<file path="src/rtl/counter_pkg.sv">
// ---------------------------------------------------------------------------
// counter_pkg : shared encodings and default widths for the counter family
// Rev 1.0
// ---------------------------------------------------------------------------
`default_nettype none

package counter_pkg;

  localparam int COUNTER_WIDTH = 8;
  localparam int STAT_WIDTH    = 16;

  typedef enum logic [1:0] {
    MON_UNLOCKED = 2'd0,
    MON_LOCKED   = 2'd1,
    MON_HOLD     = 2'd2
  } mon_state_e;

endpackage

`default_nettype wire

</file>
<file path="src/rtl/counter_monitor_sat_counter.sv">
// ---------------------------------------------------------------------------
// sat_counter : saturating up-counter with synchronous clear (clear then inc)
// Rev 1.0
// ---------------------------------------------------------------------------
`default_nettype none

module sat_counter #(
  parameter int W = 16
) (
  input  logic         clk,
  input  logic         reset,
  input  logic         clear,
  input  logic         inc,
  output logic [W-1:0] count
);

  logic [W-1:0] count_q;

  // A clear in the same cycle as an increment leaves the count at one.
  always_ff @(posedge clk) begin
    if (!reset) begin
      count_q <= '0;
    end else if (clear) begin
      count_q <= inc ? W'(1) : '0;
    end else if (inc && (count_q != '1)) begin
      count_q <= count_q + W'(1);
    end
  end

  assign count = count_q;

endmodule

`default_nettype wire

</file>
<file path="src/rtl/counter_monitor.sv">
// ---------------------------------------------------------------------------
// counter_monitor : locks onto a free-running counter and flags bad steps
// Rev 1.0
// ---------------------------------------------------------------------------
`default_nettype none

module counter_monitor
  import counter_pkg::*;
#(
  parameter int WIDTH = COUNTER_WIDTH,
  parameter int CNT_W = STAT_WIDTH
) (
  input  logic             clk,
  input  logic             reset,
  input  logic [WIDTH-1:0] value,
  input  logic             sample,
  input  logic             dut_reset,
  input  logic             clear,
  output logic             locked,
  output logic             mismatch,
  output logic             sticky_err,
  output logic [CNT_W-1:0] err_count,
  output logic [CNT_W-1:0] wrap_count,
  output logic [WIDTH-1:0] first_exp,
  output logic [WIDTH-1:0] first_got
);

  mon_state_e       state_q, state_d;
  logic [WIDTH-1:0] exp_q, exp_d;
  logic             locked_q, locked_d;
  logic             mismatch_q, mismatch_d;
  logic             sticky_q, sticky_d;
  logic [WIDTH-1:0] first_exp_q, first_exp_d;
  logic [WIDTH-1:0] first_got_q, first_got_d;
  logic             err_inc, wrap_inc, rep_hit;
  logic [WIDTH-1:0] rep_exp;

  always_comb begin
    state_d     = state_q;
    exp_d       = exp_q;
    sticky_d    = clear ? 1'b0 : sticky_q;
    first_exp_d = clear ? '0 : first_exp_q;
    first_got_d = clear ? '0 : first_got_q;
    wrap_inc    = 1'b0;
    rep_hit     = 1'b0;
    rep_exp     = '0;

    if (dut_reset) begin
      // The counter under reset must read zero; anything else is an error.
      state_d = MON_HOLD;
      if (sample && (value != '0)) begin
        rep_hit = 1'b1;
      end
    end else begin
      case (state_q)
        MON_LOCKED: begin
          if (sample) begin
            if (value == exp_q) begin
              exp_d    = exp_q + WIDTH'(1);
              wrap_inc = (value == '1);
            end else begin
              rep_hit = 1'b1;
              rep_exp = exp_q;
              exp_d   = value + WIDTH'(1);
            end
          end
        end
        default: begin
          state_d = sample ? MON_LOCKED : MON_UNLOCKED;
          if (sample) begin
            exp_d = value + WIDTH'(1);
          end
        end
      endcase
    end

    err_inc = rep_hit;
    if (rep_hit && !sticky_d) begin
      first_exp_d = rep_exp;
      first_got_d = value;
      sticky_d    = 1'b1;
    end

    locked_d   = (state_d == MON_LOCKED);
    mismatch_d = rep_hit;
  end

  always_ff @(posedge clk) begin
    if (!reset) begin
      state_q     <= MON_UNLOCKED;
      exp_q       <= '0;
      locked_q    <= 1'b0;
      mismatch_q  <= 1'b0;
      sticky_q    <= 1'b0;
      first_exp_q <= '0;
      first_got_q <= '0;
    end else begin
      state_q     <= state_d;
      exp_q       <= exp_d;
      locked_q    <= locked_d;
      mismatch_q  <= mismatch_d;
      sticky_q    <= sticky_d;
      first_exp_q <= first_exp_d;
      first_got_q <= first_got_d;
    end
  end

  sat_counter #(.W(CNT_W)) u_err_cnt (
    .clk   (clk),
    .reset (reset),
    .clear (clear),
    .inc   (err_inc),
    .count (err_count)
  );

  sat_counter #(.W(CNT_W)) u_wrap_cnt (
    .clk   (clk),
    .reset (reset),
    .clear (clear),
    .inc   (wrap_inc),
    .count (wrap_count)
  );

  assign locked     = locked_q;
  assign mismatch   = mismatch_q;
  assign sticky_err = sticky_q;
  assign first_exp  = first_exp_q;
  assign first_got  = first_got_q;

endmodule

`default_nettype wire

</file>
<file path="config.mk">
export PLATFORM = ihp-sg13g2
export DESIGN_NAME = counter_monitor
export DESIGN_NICKNAME = d
export VERILOG_FILES = /design/src/rtl/counter_pkg.sv /design/src/rtl/counter_monitor_sat_counter.sv /design/src/rtl/counter_monitor.sv
export SDC_FILE = /design/constraint.sdc
export NUM_CORES = 1
export LEC_CHECK = 0
export ABC_AREA = 1
export BUFFER_PORTS_ARGS = -buffer_cell sg13g2_buf_4
export CAP_MARGIN = 20
export CORE_MARGIN = 20
export CORE_UTILIZATION = 35
export DETAILED_ROUTE_END_ITERATION = 8
export REMOVE_ABC_BUFFERS = 1
export SYNTH_ARGS = -nofsm -noshare
export SYNTH_HDL_FRONTEND = slang
export SYNTH_SLANG_ARGS = --single-unit
</file>
<file path="constraint.sdc">
create_clock -name clk -period 2 [get_ports clk]
set_clock_uncertainty 0.2 [all_clocks]
set_input_delay 0.4 -clock clk [delete_from_list [all_inputs] [get_ports clk]]
set_output_delay 0.4 -clock clk [all_outputs]
set_load 0.02 [all_outputs]
</file>
Yosys cells after proc, flatten, opt, wreduce, memory -nomap -nowiden
Cells that the tools add are included.
{"block": "word_totals", "regBits": 61, "word_cells": 61}
{"block": "op_classes", "n_mux": 31, "n_reduce_logical": 10, "n_eq_ne": 6, "add_sub_neg": 4, "n_bitwise": 1}
{"cell": "8-bit two-way mux", "n": 11}
{"cell": "16-bit two-way mux", "n": 4}
{"cell": "16-bit by 1-bit adder with 16-bit output, second input constant", "n": 2}
{"cell": "16-bit inequality test, second input constant", "n": 2}
{"cell": "8-bit by 1-bit adder with 8-bit output, second input constant", "n": 2}
{"cell": "1-bit two-way mux", "n": 14}
{"cell": "8-bit equality test", "n": 1}
{"cell": "8-bit equality test, second input constant", "n": 1}
{"cell": "8-bit nonzero test", "n": 1}
{"cell": "2-bit nonzero test", "n": 3}
{"cell": "2-bit by 1-bit equality test with 1-bit output, second input constant", "n": 2}
{"cell": "1-bit logical AND", "n": 4}
{"cell": "2-bit two-way mux", "n": 2}
{"cell": "2-bit AND reduction", "n": 1}
{"cell": "1-bit zero test", "n": 1}
{"cell": "1-bit NOT", "n": 1}

Depth between registers and ports, before layout
{"block": "depth", "word_depth": 8, "ltp_mapped": 12, "depth_no_buf": 12}

Hierarchy
Synthesis repeated with hierarchy kept, for this count alone.
{"block": "unflattened", "hier_cells": 394, "hier_area_um2": 5815.2}
{"module": "sat_counter", "n_inst": 2, "cells_each": 118, "area_per_inst_um2": 1611.2, "seq_area_each_um2": 783.8}
{"module": "counter_monitor", "n_inst": 1, "cells_each": 158, "area_per_inst_um2": 2592.8, "seq_area_each_um2": 1371.7}

Worst setup path after synthesis
OpenSTA, ideal clock, no wires.
{"block": "synth_timing", "path_kind": "input port to flip-flop", "start": "input port value[6]", "end": "register first_exp_q[2], in the netlist first_exp[2]", "cell_stages": 11, "arrival_ns": 1.576, "setup_ns": 0.126, "path_slack_ns": 0.097, "cell_sequence": "xor2_1 > nor4_1 > nand4_1 > nand2_1 > nand2_1 > nand2_1 > inv_1 > nor2_1 > buf_2 > nand2_1 > a21oi_1"}
{"block": "synth_between", "elab_chain_cells": 7, "elab_cells_between_ends": 15, "classes_between": "1 x eq/ne; 10 x mux; 4 x reduce/logical"}
{"element": "start, declared", "line": "counter_monitor.sv:15", "source": "input logic [WIDTH-1:0] value,"}
{"element": "8-bit equality test", "line": "counter_monitor.sv:58", "source": "if (value == exp_q) begin"}
{"element": "1-bit two-way mux", "line": "counter_monitor.sv:58"}
{"element": "1-bit two-way mux", "line": "counter_monitor.sv:57", "source": "if (sample) begin"}
{"element": "1-bit two-way mux", "line": "counter_monitor.sv:55", "source": "case (state_q)"}
{"element": "1-bit two-way mux", "line": "counter_monitor.sv:48", "source": "if (dut_reset) begin"}
{"element": "1-bit logical AND", "line": "counter_monitor.sv:78", "source": "if (rep_hit && !sticky_d) begin"}
{"element": "8-bit two-way mux or 2-bit nonzero test (tied branches)"}
{"element": "end signal, assigned", "line": "counter_monitor.sv:103", "source": "first_exp_q <= first_exp_d;"}
{"element": "end, declared", "line": "counter_monitor.sv:33", "source": "logic [WIDTH-1:0] first_exp_q, first_exp_d;"}
Several ways; a longest one is shown, not always the timed one.
A chain may end at the register's enable or synchronous reset.

Final worst setup path
{"block": "layout_timing", "start": "register u_wrap_cnt.count_q[0], in the netlist u_wrap_cnt.count[0]", "end": "register u_wrap_cnt.count_q[12], in the netlist u_wrap_cnt.count[12]"}
{"block": "layout_between", "elab_chain_cells": 3, "elab_cells_between_ends": 6, "classes_between": "1 x add/sub; 1 x eq/ne; 2 x mux; 2 x reduce/logical"}
{"element": "start, declared", "line": "counter_monitor_sat_counter.sv:17", "source": "logic [W-1:0] count_q;"}
{"element": "start signal, assigned", "line": "counter_monitor_sat_counter.sv:24", "source": "count_q <= inc ? W'(1) : '0;"}
{"element": "start signal, assigned", "line": "counter_monitor_sat_counter.sv:26", "source": "count_q <= count_q + W'(1);"}
{"element": "16-bit by 1-bit adder with 16-bit output or 16-bit inequality test (tied branches)", "line": "counter_monitor_sat_counter.sv:26, counter_monitor_sat_counter.sv:25"}
{"element": "16-bit two-way mux or 1-bit logical AND (tied branches)", "line": "counter_monitor_sat_counter.sv:25", "source": "end else if (inc && (count_q != '1)) begin"}
{"element": "16-bit two-way mux or 2-bit nonzero test (tied branches)"}
Several ways; a longest one is shown, not always the timed one. The select of a mux whose other input is x is not followed.

==> impl_metrics.yaml <==
critical_path:
  crit_chain: "nand2_2 -> nor3_2 -> nand4_1 -> nor3_2 -> nand4_1 -> nor3_2 -> nand3_1 -> nand2_2 -> buf_1 -> o21ai_1 -> a21oi_2"
  reg2reg_to: "u_wrap_cnt.count[12]"
  end_kind: "flip-flop"
  worst_r2r_startpoint: "u_wrap_cnt.count[0]"
  worstPathRequired_ns: 2.00
  crit_type: "flip-flop to flip-flop"
  critPathSlowestCell: "dfrbpq_1"
  crit_path_frequent_cell: "nor3_2"
  cp_num_buf_inv: 1
  critPathTopFamily: "simple AND/OR/NAND/NOR gates"
  worst_setup_path_start_kind: "flip-flop"
  crit_fanout: 8
  slowest_delay_ns: 0.19
  reg2reg_depth: 11
  arrival_ns: 1.95
  timing.reg2reg.setup_slack_ns: 0.05
die:
  rows: 32
  die_h_um: 166
  initial_utilization: 0.366
  io_pins: 64
  taps: 0
  die_w_um: 166
  dieArea_mm2: 0.0276
  core_area_mm2: 0.0152
placement:
  gp_congestion: 0.528
  place_area_mm2: 0.00709
  placed_cells: 519
  dp_hpwl_um: 8970
  io_buffers: 63
clock_tree:
  clock_path_buffers: 2
  cts_tree: "done"
  clkSlewWorstSetupHoldPaths_ns: 0.03
  clkSinkCount: 60
  numCtsBuffers: 17
  h-tree-depth: 4
  clock-root-buffer: "buf_4"
  clock_latency_ns: 0.33
synthesis:
  synthTopCellsByArea: "dfrbpq_1 (53%), a21oi_1 (7.2%), nor2_1 (6.3%)"
  syn_avg_cell_area_um2: 14.9
  ys_warn_count: 1
  ys_seq_elements: 60
  ys_types: 24
  syn_area_mm2: 0.00557
  synth_top_area_frac: 0.528
  synth_top_cell_by_area: "dfrbpq_1"
  synthCells: 373
  synth_ff_type: "dfrbpq_1"
  ys_seq_area_frac: 0.528
power:
  p_sw_frac: 0.166
  comb_power_share: 0.065
  internal-power_uw: 2350
  ir_drop_uv: 8280
  leakage_uw: 0.506
  switching_power_uw: 468
  power_density_mw_per_mm2: 363
  p_total_uw: 2820
  clockPowerShare: 0.337
  p_seq_frac: 0.598
timing:
  final_max_slew_viol_count: 0
  final_hold_viol_count: 0
  finalSetupViolCount: 0
  hold_ws_ns: 0.0449
  rsz0062_at_grt: "true"
  fmax_mhz: 513
  slew_headroom: 0.897
  tightest_slew_ns: 0.259
  fin_crit_ns: 1.95
  drv_fanout: 1
  period_share: 0.974
routing:
  wl_metal3_um: 5200
  wl_per_cell_um: 20.4
  post-route-drc-count: 0
  wl_metal2_um: 6140
  drt_iter0_drc: 79
  wl_metal4_um: 88
  drt-total-wl_um: 11400
  ant_nets: 0
  drt-pass1-iter-count: 4
  num_vias: 2881
  vias_per_cell: 5.15
final_layout:
  design_area_mm2: 0.00777
  fin_nets: 570
  final_cells: 559
  num_antenna_cells: 0
  syn_to_final_growth_pct: 39.5
  fin_util: 0.510
  fill_cells: 905
  drive_gt1_frac: 0.213
flow_run:
  drv_cap: 0
grt:
  grt_pass1_vias: 2876
  grt_first_pass_wirelength_um: 17800
  grt_overflow: 0
  grt_max_degree: 17
  grt_antenna_before_repair: 0
  grtUsageTotal: 0.0560
run_status:
  status: "complete, but fails checks"
  violations: "max-fanout violations"
min_path:
  min_path_type: "input port to flip-flop"
  holdPathStages: 3
  min_from: "reset"
  min_to: "state_q[1]"
## how the worst max path moves through the flow
stage	slack [ns]	cells past startpoint	start	endpoint
after global routing	-0.08	11	u_wrap_cnt.count[1]	u_wrap_cnt.count[12]
after floorplan	0.03	10	value[6]	first_exp[0]
final	0.05	11	u_wrap_cnt.count[0]	u_wrap_cnt.count[12]
after global placement	0.01	12	value[1]	u_wrap_cnt.count[8]
after detailed placement	-0.04	12	value[1]	u_wrap_cnt.count[9]
after CTS	0.04	11	u_wrap_cnt.count[1]	u_wrap_cnt.count[3]
## synth_stat cells, types with 2 or more instances
library cell  number
nand2_2            8
nand4_1            7
a21oi_1           44
buf_1              7
inv_1             56
nand2_1           46
nor3_2             6
xnor2_1            7
nor3_1             8
nor4_1             2
dfrbpq_1          60
nand2b_1           7
nor2_1            48
nor2b_1            2
a22oi_1           12
nand3_1           16
o21ai_1           25
xor2_1             6
## layer usage
| layer | GRT usage | vias up | share of wire |
|---|---|---|---|
| Metal5 | 0 | - | 0 |
| Metal1 | - | 1579 | - |
| Metal4 | 0 | 0 | 0.0077 |
| Metal3 | 0.0943 | 30 | 0.46 |
| Metal2 | 0.134 | 1272 | 0.54 |
## final cells by class
cell class / count / area (um^2) / area share
flip-flops and latches: 60 / 2950 / 0.380
repair buffers: 115 / 1380 / 0.177
clock inverters: 4 / 21.8 / 0.00280
multi-input cells: 246 / 2270 / 0.293
inverters: 57 / 318 / 0.0409
clock buffers: 17 / 392 / 0.0505
tie cells: 60 / 435 / 0.0561
## cell families after synthesis
group	Yosys count	synth area share
AND/OR/NAND/NOR	152	0.231
other	1	0.00130
flip-flops	60	0.528
XOR/XNOR	13	0.0339
AO/OA/AOI/OAI	81	0.136
buffers and inverters	66	0.0701
## timing repair
action / 4_1_cts / 5_1_grt
setup buffers: 0 / 18
setup endpoints to repair: 0 / 30
gates resized for setup: 0 / 25
hold endpoints to repair: 0 / 1
hold buffers: 0 / 1
## cells in the final DEF, fill, tap and decap left out, drive strengths merged, types with 12 or more instances in the layout
cell type and count:
inv 61, dfrbpq 60, nand2 54, tiehi 60, buf 131, a21oi 44, o21ai 25, nand3 16
nor2 48, nor3 14, a22oi 12
## flip-flops by register name, summed over array words and instances (netlist names)
register / cells
sticky_err: 1
mismatch: 1
locked: 1
state_q: 1
first_got: 8
u_wrap_cnt.count: 16
u_err_cnt.count: 16
first_exp: 8
exp_q: 8
## power groups by stage
stage,combinational [uW],sequential [uW],clock (uW)
2_1_floorplan,82.2,1710,0
3_3_place_gp,176,1700,0
3_5_place_dp,178,1700,0
4_1_cts,179,1680,977
5_1_grt,204,1690,1020
6_report,183,1690,950
## tightest hold or removal path, stage by stage
cell and delay (ns):
buf_4 0.07, nand2_1 0.04, inv_1 0.03
## per-stage QoR
stage               setup slack [ns]  TNS (ns)
floorplan                     0.0337         0
global placement              0.0108         0
detailed placement           -0.0381    -0.160
CTS                           0.0397         0
global route                 -0.0827    -0.599
finish                        0.0516         0
Note: power is estimated with default switching activity, not from simulation.
